$ cat src/rtl/z_csa_stream_accum_pkg.sv
// rtl/z_csa_stream_accum_pkg.sv - shared defaults and FSM state encodings for the CSA stream accumulator
//
// Purpose: default adder geometry and counter width, plus the 2-bit FSM state
//          constants shared by the accumulator top level.
// Ports:   none (package).

package z_csa_stream_accum_pkg;

    localparam int K_DEF     = 8;
    localparam int M_DEF     = 4;
    localparam int CNT_W_DEF = 8;

    localparam logic [1:0] ST_IDLE  = 2'd0;
    localparam logic [1:0] ST_ACCUM = 2'd1;
    localparam logic [1:0] ST_DONE  = 2'd2;

endpackage

$ cat src/rtl/z_n_csa.sv
// rtl/z_n_csa.sv - N-bit carry-select adder built from M blocks of K bits
//
// Purpose: combinational unsigned adder, sum = a + b + c_in, split into M
//          carry-select blocks of K bits each.
// Ports:
//   a, b   in   N  addends
//   c_in   in   1  carry into block 0
//   sum    out  N  a + b + c_in mod 2^N
//   c_out  out  1  carry out of the top block

module z_n_csa #(
    parameter int K = 8,
    parameter int M = 4
) (
    input  logic [K*M-1:0] a,
    input  logic [K*M-1:0] b,
    input  logic           c_in,
    output logic [K*M-1:0] sum,
    output logic           c_out
);

    logic [M:0] carry;

    assign carry[0] = c_in;

    // Each block precomputes both carry-in cases; the incoming carry only
    // drives a mux, so the block-to-block chain is one select per block.
    for (genvar g = 0; g < M; g++) begin : g_blk
        logic [K:0] s0;
        logic [K:0] s1;

        assign s0 = {1'b0, a[g*K +: K]} + {1'b0, b[g*K +: K]};
        assign s1 = {1'b0, a[g*K +: K]} + {1'b0, b[g*K +: K]} + {{K{1'b0}}, 1'b1};

        assign sum[g*K +: K] = carry[g] ? s1[K-1:0] : s0[K-1:0];
        assign carry[g+1]    = carry[g] ? s1[K]     : s0[K];
    end

    assign c_out = carry[M];

endmodule

$ cat src/rtl/z_csa_stream_accum.sv
// rtl/z_csa_stream_accum.sv - burst stream accumulator using the z_n_csa adder
//
// Purpose: sums a burst of len N-bit operands (one per handshake) and
//          presents a registered sum plus sticky carry-out flag.
// Ports:
//   clk, rst             clock, synchronous active-high reset
//   start, len           burst request and operand count (sampled in IDLE)
//   in_valid/in_ready    operand handshake, in_data operand
//   out_valid/out_ready  result handshake
//   out_sum, out_ovf     accumulated sum mod 2^N, sticky carry-out
//   busy                 FSM not in IDLE

module z_csa_stream_accum
    import z_csa_stream_accum_pkg::*;
#(
    parameter int K     = K_DEF,
    parameter int M     = M_DEF,
    parameter int N     = K * M,
    parameter int CNT_W = CNT_W_DEF
) (
    input  logic             clk,
    input  logic             rst,
    input  logic             start,
    input  logic [CNT_W-1:0] len,
    input  logic             in_valid,
    output logic             in_ready,
    input  logic [N-1:0]     in_data,
    output logic             out_valid,
    input  logic             out_ready,
    output logic [N-1:0]     out_sum,
    output logic             out_ovf,
    output logic             busy
);

    logic [1:0]       state;
    logic [N-1:0]     acc;
    logic             ovf;
    logic [CNT_W-1:0] remaining;

    logic [N-1:0]     csa_sum;
    logic             csa_cout;
    logic             beat;

    z_n_csa #(
        .K (K),
        .M (M)
    ) u_csa (
        .a     (acc),
        .b     (in_data),
        .c_in  (1'b0),
        .sum   (csa_sum),
        .c_out (csa_cout)
    );

    assign in_ready  = (state == ST_ACCUM);
    assign beat      = in_ready && in_valid;
    assign out_valid = (state == ST_DONE);
    assign busy      = (state != ST_IDLE);

    // acc and ovf are registers, so the result is stable for all of DONE.
    assign out_sum   = acc;
    assign out_ovf   = ovf;

    always_ff @(posedge clk) begin
        if (rst) begin
            state     <= ST_IDLE;
            acc       <= '0;
            ovf       <= 1'b0;
            remaining <= '0;
        end else begin
            case (state)
                ST_IDLE: begin
                    if (start) begin
                        acc       <= '0;
                        ovf       <= 1'b0;
                        remaining <= len;
                        state     <= (len == '0) ? ST_DONE : ST_ACCUM;
                    end
                end
                ST_ACCUM: begin
                    if (beat) begin
                        acc       <= csa_sum;
                        ovf       <= ovf | csa_cout;
                        remaining <= remaining - 1'b1;
                        // Leaving at 1 keeps the counter from ever wrapping.
                        if (remaining == {{(CNT_W-1){1'b0}}, 1'b1}) begin
                            state <= ST_DONE;
                        end
                    end
                end
                ST_DONE: begin
                    if (out_ready) begin
                        state <= ST_IDLE;
                    end
                end
                default: begin
                    state <= ST_IDLE;
                end
            endcase
        end
    end

endmodule
$ cat config.mk
export PLATFORM = ihp-sg13g2
export DESIGN_NAME = z_csa_stream_accum
export DESIGN_NICKNAME = d
export VERILOG_FILES = /design/src/rtl/z_csa_stream_accum_pkg.sv /design/src/rtl/z_n_csa.sv /design/src/rtl/z_csa_stream_accum.sv
export SDC_FILE = /design/constraint.sdc
export NUM_CORES = 1
export LEC_CHECK = 0
export ABC_AREA = 1
export CAP_MARGIN = 5
export CORE_MARGIN = 35
export CORE_UTILIZATION = 60
export CTS_CLUSTER_SIZE = 4
export DETAILED_ROUTE_END_ITERATION = 12
export DONT_BUFFER_PORTS = 1
export PLACE_DENSITY = 0.74
export SYNTH_ARGS = -nofsm -noshare
export SYNTH_HDL_FRONTEND = slang
export SYNTH_SLANG_ARGS = --single-unit
$ cat constraint.sdc
create_clock -name clk -period 3.64 [get_ports clk]
set_input_delay 0.364 -clock clk [delete_from_list [all_inputs] [get_ports clk]]
set_output_delay 0.364 -clock clk [all_outputs]
set_load 0.05 [all_outputs]
=== After elaboration in Yosys (flattened, before gate mapping) ===
Cells that the tools add are included.

* Add/sub/neg operators: 8
* $mul: 0
* Div/mod/pow operators: 0
* $lt $le $gt $ge: 0
* Equal/unequal tests: 7
* Shift operators: 0
* Muxes and demuxes: 21
* Bitwise gates (word level): 1
* Reduce and logical (&&, ||, !) cells: 7

{| class="wikitable"
|+ Operator list
! cell !! number
|-
| 2-to-1 mux 32 bit || 2
|-
| case mux 32 bit (2 select lines) || 1
|-
| 2-to-1 mux 8 bit || 5
|-
| adder 8 x 8 -> 9 bit || 4
|-
| adder 9 x 1 -> 9 bit (second input constant) || 3
|-
| case mux 8 bit (2 select lines) || 1
|-
| 2-to-1 mux 2 bit || 5
|-
| == test 8 x 1 -> 1 bit (second input constant) || 1
|-
| zero test 8 bit || 1
|-
| subtractor 8 x 1 -> 8 bit (second input constant) || 1
|-
| inequality test 2 x 1 -> 1 bit (second input constant) || 3
|-
| case mux 2 bit (3 select lines) || 1
|-
| 2-to-1 mux 1 bit || 5
|-
| AND reduction 4 bit || 1
|-
| nonzero test 2 bit || 2
|-
| AND reduction 3 bit || 1
|-
| == test 2 x 1 -> 1 bit (second input constant) || 1
|-
| == test 2 bit (second input constant) || 1
|-
| zero test 2 bit || 1
|-
| inequality test 2 bit (second input constant) || 1
|-
| case mux 1 bit (2 select lines) || 1
|-
| logical AND 1 bit || 1
|-
| OR 1 bit || 1
|}

* Register bits: 43
* Bits in latches: 0
* Bits in writable memories: 0
* ROM bits: 0
* Input port bits: 45
* Output and inout bits: 36
* Word-level logic and storage cells: 48
* Memories kept: 0

=== Longest topological paths before layout ===
Gate-level depths: netlist (run 1).

* Depth in word-level cells: 8
* Depth in mapped cells: 25
* Mapped depth without buffers: 25

=== By module ===
From an unflattened synthesis (run 1), not the netlist that was laid out.

* Cell total of the unflattened synthesis: 439
* Area total of the unflattened synthesis: 6033.4 µm²

{| class="wikitable"
|+ Modules (own cells, without submodules)
! module !! times used !! cells an instance !! area each (µm²) !! sequential area each (µm²)
|-
| z_csa_stream_accum || 1 || 221 || 3667.5 || 2106.5
|-
| z_n_csa || 1 || 218 || 2366.0 || 0.0
|}

=== Least setup slack after synthesis (run 1) ===
No wires, ideal clock.

* Kind: input to register
* From: in in_data[0]
* To: reg acc[31] (netlist: out_sum[31])
* Setup time: 0.124 ns
* Data arrival time: 2.756 ns
* Required time: 3.516 ns
* Slack: 0.760 ns
* Stages: 22
* Path buffers: 0
* Cell sequence: nand2_2 > o21ai_1 > nand2_2 > nand3_1 > nand3_1 > nand2_2 > nand3_1 > nand2_2 > nand4_1 > nor4_2 > nand4_1 > nand2_2 > nand4_1 > nor3_2 > nand4_1 > nand2_2 > nand4_1 > nor3_2 > nand3_1 > nand2b_2 > nand3_1 > a21oi_2

* Cells in the longest elaborated chain, start to end: 6

{| class="wikitable"
|+ RTL lines
! what !! RTL line !! text
|-
| from (decl) || z_csa_stream_accum.sv:27 || <nowiki>input logic [N-1:0] in_data,</nowiki>
|-
| adder 8 x 8 -> 9 bit || z_n_csa.sv:32 || <nowiki>assign s0 = {1'b0, a[g*K +: K]} + {1'b0, b[g*K +: K]};</nowiki>
|-
| 2-to-1 mux 1 bit (2 in a row) || z_n_csa.sv:36 || <nowiki>assign carry[g+1] = carry[g] ? s1[K] : s0[K];</nowiki>
|-
| 2-to-1 mux 8 bit || z_n_csa.sv:35 || <nowiki>assign sum[g*K +: K] = carry[g] ? s1[K-1:0] : s0[K-1:0];</nowiki>
|-
| 2-to-1 mux 32 bit || z_csa_stream_accum.sv:81 || <nowiki>if (beat) begin</nowiki>
|-
| case mux 32 bit (2 select lines) || z_csa_stream_accum.sv:71 || <nowiki>case (state)</nowiki>
|-
| to (signal assigned) || z_csa_stream_accum.sv:82 || <nowiki>acc <= csa_sum;</nowiki>
|-
| to (decl) || z_csa_stream_accum.sv:36 || <nowiki>logic [N-1:0] acc;</nowiki>
|}

Every way passes these cells. The select of a mux whose other input is x is not followed.
A chain may end at the register's enable or synchronous reset.

=== Worst setup path after layout (run 1) ===
* From: reg acc[1] (netlist: out_sum[1])
* To: reg acc[31] (netlist: out_sum[31])

* Cells in the longest elaborated chain, start to end: 6

{| class="wikitable"
|+ RTL lines
! what !! RTL line
|-
| adder 8 x 8 -> 9 bit || z_n_csa.sv:32
|-
| 2-to-1 mux 1 bit (2 in a row) || z_n_csa.sv:36
|-
| 2-to-1 mux 8 bit || z_n_csa.sv:35
|-
| 2-to-1 mux 32 bit || z_csa_stream_accum.sv:81
|-
| case mux 32 bit (2 select lines) || z_csa_stream_accum.sv:71
|}

Every way passes these cells. The select of a mux whose other input is x is not followed.

==> results.md, run 1 <==
- Outcome: finished, final reports clean
- Critical-path top delay cell: dfrbpq_1
- Slew Limit Headroom: 78.2%
- Final min period: 3200 ps
- Flop pwr share: 55.6%
- Pint: 1.05 mW
- DRT Wirelength: 12,200 um
- Ratio of cells with drive above 1 in the final layout: 5.18%
- Port bufs: 0
- Final sum of negative setup slack: 0 ps
- Synth top area share: 36.3%
- Clock network power share: 12.8%
- Warnings from Yosys: 1
- Initial antenna violation count: 0
- Clock buffer count from CTS: 9
- Max incr delay on CP: 230 ps
- Lkg Pwr: 205 nW
- Final setup fails: 0
- Mapped Avg Cell Area: 13.1 um2
- Critical path type: flip-flop to flip-flop
- Largest net degree at the start of global routing: 40
- Metal2 Routed Length: 6480 um
- Fin. Hold Viols: 0
- Routability cong.: 0.525
- Synth top cells by count: nand2_1, a21oi_1, dfrbpq_1, inv_1, xor2_1
- Metal3 wire len: 5420 um
- Post-layout nets: 544
- Crit-path cells: nor2_2 -> o21ai_1 -> nand2_2 -> nand3_1 -> nand3_1 -> nand2_2 -> nand3_1 -> nand2_2 -> nand4_1 -> nor4_2 -> nand4_1 -> nand2_2 -> nand4_1 -> nor3_2 -> nand4_1 -> nand2_2 -> nand4_1 -> buf_2 -> nor3_2 -> nand3_1 -> nand2b_2 -> nand3_1 -> a21oi_2
- Post-synthesis register bit count: 43
- Clock Sinks: 43
- Cell taking the most area after synthesis: dfrbpq_1
- Full die area: 28,300 um2
- Gr ovfl total: 0
- CP Data Arrival Time: 3310 ps
- Sw Ratio: 35.5%
- Metal4 WL post-DR: 277 um
- Mapped Cells: 442
- First-pass GRT wire length: 18,400 um
- Clk slew on worst S/H paths: 50 ps
- Vias in the first global route: 2,847
- WP data required: 3750 ps
- Die Width: 168 um
- Layout area overhead: 8.42%
- Max-fanout violation count: 0
- Clock skew: 4.21 ps
- Utilization after layout: 67.9%
- Top cell family by delay on the critical path: simple AND/OR/NAND/NOR gates
- CP max FO: 4
- Root buf cell: buf_4
- Hpwl dp: 9810 um
- RSZ-0062 raised after global routing: false
- R2R Setup Slk: 440 ps
- # rows: 25
- Worst-Skew Late Latency: 230 ps
- Startpoint Class: flip-flop
- Final WS setup: 441 ps
- Net switching power: 0.577 mW
- Clock tree from TritonCTS: done
- Top-count cell post-synth: nand2_1
- Placed cell count: 485
- Via count: 2,915
- Worst path bufs/invs: 1
- Wire length per cell: 24.2 um
- Core box area: 9250 um2
- Cell area after synthesis: 5800 um2
- Tapcells: 0
- Fin. max-slew vios: 0
- Number of antenna-violating nets in the routed design: 0
- Die Ht: 168 um
- Finished Layout Cells: 502
- N_diodes: 0
- Starting density of the core: 62.6%
- H-tree depth: 3
- Cell variety after synth: 30
- Initial DRC count: 108
- Setup WS pre-CTS: 187 ps
- DR vias/cell: 5.81
- Logic gate share of total power: 31.6%
- DRT Pass-1 Iters: 4
- Final hold slack: 187 ps
- Synth top area cells: dfrbpq_1, nand2_1, xor2_1
- Worst ir drop on vdd: 5340 uV
- Hold crit path type: input port to flip-flop
- Top sig layer: Metal4
- Ports: 81
- GRT Util Overall: 5.67%
- Fin crit share: 87.9%
- Layout fillers: 492
- Residual DRC: 0
- Max cap viols: 0
- Clock Path Buffers: 2
- Slew @ Worst Pin: 547 ps
- Power density over cell area: 259 nW/um2
- Most used DFF post-synth: dfrbpq_1
- Fmax: 0.313 GHz
- CP endpoint kind: flip-flop
- Register area share after synthesis: 36.3%
[layout by cell type (no fill, tap or decap), types with 5 or more instances in the layout]
cell type / n
buf_4: 9
nand4_1: 6
nand3_1: 33
and2_1: 8
nor2_1: 13
tiehi: 43
a21o_1: 16
buf_1: 16
xor2_1: 37
inv_1: 42
nor4_1: 5
nand2b_1: 13
o21ai_1: 24
nand2_1: 94
nand2_2: 7
xnor2_1: 10
dfrbpq_1: 42
a21oi_1: 58
nor2b_1: 6
[flip-flops by register name (all words and copies together), names as in the netlist]
name	flops
remaining	8
out_sum	32
out_ovf	1
state	2
[per-layer routing]
layer	GRT usage (%)	vias up
Metal2	14.0	1291
Metal1	-	1571
Metal3	9.18	53
Metal5	0	-
Metal4	0	0
[what timing repair did]
item                       4_1_cts  5_1_grt
gates resized for setup          0        1
setup buffers                    0        3
setup endpoints to repair        0        5
hold buffers                     0        0
[metrics by stage]
stage | total power [mW] | area [um2]
global placement | 1.41 | 6100
floorplan | 1.31 | 6100
CTS | 1.63 | 6260
detailed placement | 1.42 | 6100
global route | 1.72 | 6280
finish | 1.63 | 6280
[area by class of cell]
type                    instances  area [um2]  area share (%)
multi-input cells             348        3380            53.8
flip-flops and latches         43        2110            33.6
tie cells                      43         312            4.97
inverters                      37         201            3.21
clock buffers                   9         131            2.08
repair buffers                 17         125            1.99
clock inverters                 5        27.2           0.433
[power by group through the flow]
stage	clock, mW	combinational [mW]	sequential (mW)
6_report	0.208	0.514	0.904
5_1_grt	0.233	0.575	0.915
4_1_cts	0.215	0.512	0.906
3_5_place_dp	0	0.507	0.915
3_3_place_gp	0	0.500	0.913
2_1_floorplan	0	0.406	0.900
[logic make-up after synthesis]
family	share of synthesized area (%)
and+or+nand+nor	29.2
AOI/OAI and AO/OA	17.3
buffers and inverters	5.23
xor gates and xnor gates	11.8
DFF	36.3
other	0.125
[final timing paths]
check | from | to | cells after the start
setup / recovery | out_sum[1]$_SDFFE_PP0P_ | out_sum[31]$_SDFFE_PP0P_ | 23
setup reg to reg | out_sum[1]$_SDFFE_PP0P_ | out_sum[31]$_SDFFE_PP0P_ | 23
hold reg to reg | remaining[7]$_SDFFE_PP0P_ | remaining[7]$_SDFFE_PP0P_ | 2
hold / removal | rst | out_sum[22]$_SDFFE_PP0P_ | 1
Note: power is estimated with default switching activity, not from simulation.
==> inputs of run 2 (changes only) <==
Settings changed: CORE_UTILIZATION 60 to 27, PLACE_DENSITY 0.74 to 0.36.
==> results.md, run 2 (synthesis gave the netlist of run 1 again) <==
- Fmax: 0.315 GHz (+0.84%)
- N_diodes: 0 (unchanged)
- Reg-to-reg startpoint: out_sum[1]$_SDFFE_PP0P_
- Die Ht: 217 um (+29%)
- Hold_sp: rst
- Reg2reg path depth: 23 (unchanged)
- Outcome: finished, final reports clean
- CTS hold repair buffers: 0 (unchanged)
- Lkg Pwr: 920 nW (+350%)
- Layout fillers: 1,487 (+200%)
- FF+latch area: 2110 um2 (about the same)
- Most common cell after layout, fill and taps aside: nand2_1
- Gr ovfl total: 0 (unchanged)
- Number of antenna-violating nets in the routed design: 0 (unchanged)
- Residual DRC: 0 (unchanged)
- Full die area: 46,900 um2 (+66%)
- First-pass GRT wire length: 20,800 um (+13%)
- Total chip power: 1.76 mW (+8.0%)
- Vias in the first global route: 2,928 (+2.8%)
- Max cap viols: 0 (unchanged)
- Fin. Hold Viols: 0 (unchanged)
- Die Width: 217 um (+29%)
- DR vias/cell: 5.65 (-2.7%)
- CP max FO: 4 (unchanged)
- Clock skew: 3.92 ps (-0.293 ps)
- Critical path type: flip-flop to flip-flop
- Worst ir drop on vdd: 1600 uV (-70%)
- CP Data Arrival Time: 3230 ps (-80 ps)
- Hold Path Depth: 1 (unchanged)
- Sw Ratio: 34.8% (-0.67 points)
- Fin. max-slew vios: 0 (unchanged)
- Crit-path cells: nor2_2 -> o21ai_1 -> nand2_2 -> nand3_1 -> nand3_1 -> nand2_2 -> nand3_1 -> nand2_2 -> nand4_1 -> nor4_2 -> nand4_1 -> nand2_2 -> nand4_1 -> buf_4 -> nor3_2 -> nand4_1 -> nand2_2 -> nand4_1 -> nor3_2 -> nand3_1 -> nand2b_2 -> nand3_1 -> a21oi_2
- WP data required: 3690 ps (-60 ps)
- Core box area: 21,000 um2 (+130%)
- Multi-input gate area: 3380 um2 (unchanged)
- Initial DRC count: 99 (-8.3%)
- Cts repair resizes: 0 (unchanged)
- Startpoint Class: flip-flop
- Via count: 2,843 (-2.5%)
- Clock network power share: 18.7% (+5.9 points)
- Final min period: 3170 ps (-26.7 ps)
- Starting density of the core: 27.6% (-35 points)
- Tapcells: 0 (unchanged)
- Clock buffer count from CTS: 9 (unchanged)
- Clock Path Buffers: 2 (unchanged)
- Slew @ Worst Pin: 551 ps (+3.92 ps)
- Hold crit path type: input port to flip-flop
- R2R Setup Slk: 470 ps (+30 ps)
- Port bufs: 0 (unchanged)
- Slew Limit Headroom: 78.0% (-0.16 points)
- Routability cong.: 0.519 (-1.1%)
- FF-to-FF End: out_sum[31]$_SDFFE_PP0P_
- Fin crit share: 87.2% (-0.73 points)
- H-tree depth: 3 (unchanged)
- Layout area overhead: 10.0%
- Final setup fails: 0 (unchanged)
- Root buf cell: buf_8
- Placed Area: 6110 um2 (+0.24%)
- Flop pwr share: 51.4% (-4.2 points)
- DRT Wirelength: 14,000 um (+15%)
- # rows: 38 (+52%)
- GRT Util Overall: 3.97% (-1.7 points)
- Clock Sinks: 43 (unchanged)
- Initial antenna violation count: 0 (unchanged)
- Hold endpoint: remaining[3]$_SDFFE_PP0P_
- Max incr delay on CP: 230 ps (about the same)
- Post-route design area: 6380 um2 (+1.5%)
- CP endpoint kind: flip-flop
- Wire length per cell: 27.9 um (+15%)
- Clock tree from TritonCTS: done
- Pint: 1.14 mW (+9.0%)
- Hpwl dp: 11,300 um (+15%)
- Logic gate share of total power: 29.9% (-1.7 points)
- Ratio of cells with drive above 1 in the final layout: 4.97% (-0.21 points)
- Finished Layout Cells: 503 (+0.20%)
- Most frequent cells in the layout: nand2_1, a21oi_1, dfrbpq_1, tiehi, inv_1
- Clk slew on worst S/H paths: 30 ps (-20 ps)
- Max-fanout violation count: 0 (unchanged)
- Ports: 81 (unchanged)
- Post-CTS setup buffers: 0 (unchanged)
- Net switching power: 0.611 mW (+5.9%)
- Power density over cell area: 275 nW/um2 (+6.4%)
- Largest net degree at the start of global routing: 40 (unchanged)
- Worst-Skew Late Latency: 180 ps (-50 ps)
- Critical-path top delay cell: nand4_1
- Post-layout nets: 545 (+0.18%)
- DRT Pass-1 Iters: 4 (unchanged)
- Final sum of negative setup slack: 0 ps (unchanged)
- Utilization after layout: 30.3% (-38 points)
- Max FFs per register: 32 (unchanged)
- Placed cell count: 487 (+0.41%)
run 2: cell types whose count changed in the layout (fill, tap and decap cells not counted):
cell,before,now
buf_8,0,9
buf_4,9,1
buf_1,16,17
buf_2,1,0
dfrbpq_1,42,43
dfrbpq_2,1,0
run 2: worst max-delay path by stage:
stage | start | end | slack, ps | depth (start not counted)
finish | out_sum[1]$_SDFFE_PP0P_ | out_sum[31]$_SDFFE_PP0P_ | 470 | 23
global route | out_sum[1]$_SDFFE_PP0P_ | out_sum[31]$_SDFFE_PP0P_ | -0.4 | 23
CTS | out_sum[1]$_SDFFE_PP0P_ | out_sum[31]$_SDFFE_PP0P_ | 290 | 22
detailed placement | in_data[0] | out_sum[31]$_SDFFE_PP0P_ | 130 | 22
global placement | in_data[0] | out_sum[31]$_SDFFE_PP0P_ | 210 | 22
floorplan | in_data[0] | out_sum[31]$_SDFFE_PP0P_ | 760 | 22
run 2: power by group through the flow:
stage	registers (mW)	logic, mW	clock network, mW
finish	0.903	0.525	0.327
global route	0.919	0.600	0.364
CTS	0.908	0.535	0.346
detailed placement	0.915	0.532	0
global placement	0.914	0.534	0
floorplan	0.900	0.406	0
run 2: final cells by class:
class / count / area share, %
tie cells: 43 / 4.89
multi-input cells: 348 / 53.0
inverters: 37 / 3.16
clock inverters: 5 / 0.427
repair buffers: 18 / 2.16
clock buffers: 9 / 3.33
flip-flops and latches: 43 / 33.0
run 2: through the flow:
step / hold slack (ps) / setup slack, ps
final: 247 / 468
after detailed placement: 309 / 134
after global placement: 313 / 206
after global routing: 249 / -0.392
after CTS: 258 / 293
after floorplan: 280 / 760
run 2: layer usage:
metal	global-route usage (%)	vias up	routed length, um
Metal3	7.01	30	6730
Metal4	0	0	138
Metal5	0	-	0
Metal1	-	1582	-
Metal2	9.06	1231	7160
run 2: worst max-delay path: cells and delay by family (launching register included):
family,cells,cell delay (ps)
simple gates,20,2480
compound gates,2,260
flops,1,220
buf+inv,1,110
==> inputs of run 3 (changes only) <==
Settings changed: CTS_BUF_LIST from default to sg13g2_buf_2.
==> results.md, run 3 (synthesis gave the netlist of run 1 again) <==
- Clock tree from TritonCTS: done
- Initial DRC count: 98 (-1.0%)
- Hpwl dp: 11,300 um (unchanged)
- DRT Wirelength: 14,100 um (+0.41%)
- Initial antenna violation count: 0 (unchanged)
- Clk slew on worst S/H paths: 80 ps (+50 ps)
- Ports: 81 (unchanged)
- Finished Layout Cells: 504 (+0.20%)
- Metal4 WL post-DR: 133 um (-3.6%)
- Via count: 2,830 (-0.46%)
- Lkg Pwr: 923 nW (+0.26%)
- First-pass GRT wire length: 20,900 um (+0.17%)
- Die Width: 217 um (unchanged)
- Clock Sinks: 43 (unchanged)
- CP Data Arrival Time: 3310 ps (+80 ps)
- Top sig layer: Metal4
- # rows: 38 (unchanged)
- Tapcells: 0 (unchanged)
- GRT Util Overall: 3.97% (+0.0040 points)
- Max FFs per register: 32 (unchanged)
- Ratio of cells with drive above 1 in the final layout: 5.16% (+0.19 points)
- Worst ir drop on vdd: 1600 uV (+0.11%)
- Residual DRC: 0 (unchanged)
- Starting density of the core: 27.6% (unchanged)
- WP data required: 3780 ps (+90 ps)
- Final sum of negative setup slack: 0 ps (unchanged)
- Layout area overhead: 8.02%
- N_diodes: 0 (unchanged)
- Utilization after layout: 29.8% (-0.55 points)
- Post-layout nets: 546 (+0.18%)
- DRT Pass-1 Iters: 4 (unchanged)
- Critical path type: flip-flop to flip-flop
- Most frequent cells in the layout: nand2_1, a21oi_1, dfrbpq_1, tiehi, inv_1
- RSZ-0062 raised after global routing: false
- Clock skew: 12.0 ps (+8.08 ps)
- Number of antenna-violating nets in the routed design: 0 (unchanged)
- Final min period: 3160 ps (-7.85 ps)
- Max-fanout violation count: 0 (unchanged)
- Max cap viols: 0 (unchanged)
- Startpoint Class: flip-flop
- Clock buffer count from CTS: 9 (unchanged)
- Fin crit share: 86.9% (-0.22 points)
- Metal2 Routed Length: 7180 um (+0.24%)
- Largest net degree at the start of global routing: 40 (unchanged)
- Slew @ Worst Pin: 551 ps (unchanged)
- Routability cong.: 0.519 (unchanged)
- Wire length per cell: 28.0 um (+0.21%)
- Metal3 wire len: 6780 um (+0.68%)
- Port bufs: 0 (unchanged)
- CP endpoint kind: flip-flop
- Slew Limit Headroom: 78.0% (unchanged)
- Worst-Skew Late Latency: 270 ps (+90 ps)
- Power density over cell area: 255 nW/um2 (-7.4%)
- Cts repair resizes: 0 (unchanged)
- Fin. max-slew vios: 0 (unchanged)
- Hold crit path type: input port to flip-flop
- Gr ovfl total: 0 (unchanged)
- Clock Path Buffers: 2 (unchanged)
- Outcome: finished, final reports clean
- Root buf cell: buf_2
- Final setup fails: 0 (unchanged)
- Core box area: 21,000 um2 (unchanged)
- DR vias/cell: 5.62 (-0.65%)
- Vias in the first global route: 2,926 (-0.068%)
- CP max FO: 4 (unchanged)
- Layout fillers: 1,499 (+0.81%)
- Placed cell count: 487 (unchanged)
- Total chip power: 1.60 mW (-9.0%)
- H-tree depth: 3 (unchanged)
- Die Ht: 217 um (unchanged)
- Fin. Hold Viols: 0 (unchanged)
- Fmax: 0.316 GHz (+0.25%)
- Full die area: 46,900 um2 (unchanged)
- Most common cell after layout, fill and taps aside: nand2_1
## run 3: final cells by class
class                   instances  area [um2]  share of cell area [%]
clock inverters                 5        27.2                   0.435
clock buffers                   9        81.6                    1.30
flip-flops and latches         43        2110                    33.7
inverters                      37         201                    3.22
repair buffers                 19         152                    2.43
multi-input cells             348        3380                    54.0
tie cells                      43         312                    4.99
## run 3: where the power goes
group / internal (mW) / total [mW] / switching, mW
registers: 0.762 / 0.894 / 0.133
logic: 0.187 / 0.527 / 0.340
clock network: 0.0534 / 0.176 / 0.121
total: 1.00 / 1.60 / 0.594
## run 3: path summary, 6_finish.rpt
kind | start | endpoint | slack, ps | cells past startpoint
setup / recovery | out_sum[9]$_SDFFE_PP0P_ | out_sum[31]$_SDFFE_PP0P_ | 480 | 26
hold / removal | rst | remaining[3]$_SDFFE_PP0P_ | 150 | 1
setup reg to reg | out_sum[9]$_SDFFE_PP0P_ | out_sum[31]$_SDFFE_PP0P_ | 480 | 26
hold reg to reg | remaining[7]$_SDFFE_PP0P_ | remaining[7]$_SDFFE_PP0P_ | 330 | 2
## run 3: per-layer routing
layer	vias up	global-route usage, %
Metal4	0	0
Metal5	-	0
Metal2	1229	8.86
Metal1	1578	-
Metal3	23	7.18
## run 3: repair_timing
item,CTS,global route
hold buffers,0,0
endpoints found under the setup margin,0,4
setup buffers,0,3
## run 3: worst max-delay path: stages (launching register included)
cell,delay [ps]
dfrbpq_1,380
xnor2_1,190
o21ai_1,170
nand2_1,80
nand2_1,60
nand2_1,60
nand2_1,60
nand2_1,50
nand2_1,60
nand2_1,60
nand2_1,70
nand2_1,80
nand2_1,50
xnor2_1,100
nand4_1,180
nand2_2,80
nand4_1,110
buf_4,110
nor3_2,120
nand4_1,170
nand2_2,70
nand4_1,220
nor3_2,170
nand3_1,150
nand2b_2,50
nand3_1,90
a21oi_2,70
## run 3: per-stage QoR
stage / hold slack [ps] / instance area, um2 / setup slack, ps
after CTS: 149 / 6220 / 265
after global placement: 313 / 6110 / 206
after detailed placement: 309 / 6110 / 134
after global routing: 114 / 6260 / 70.9
after floorplan: 280 / 6100 / 760
final: 146 / 6260 / 476
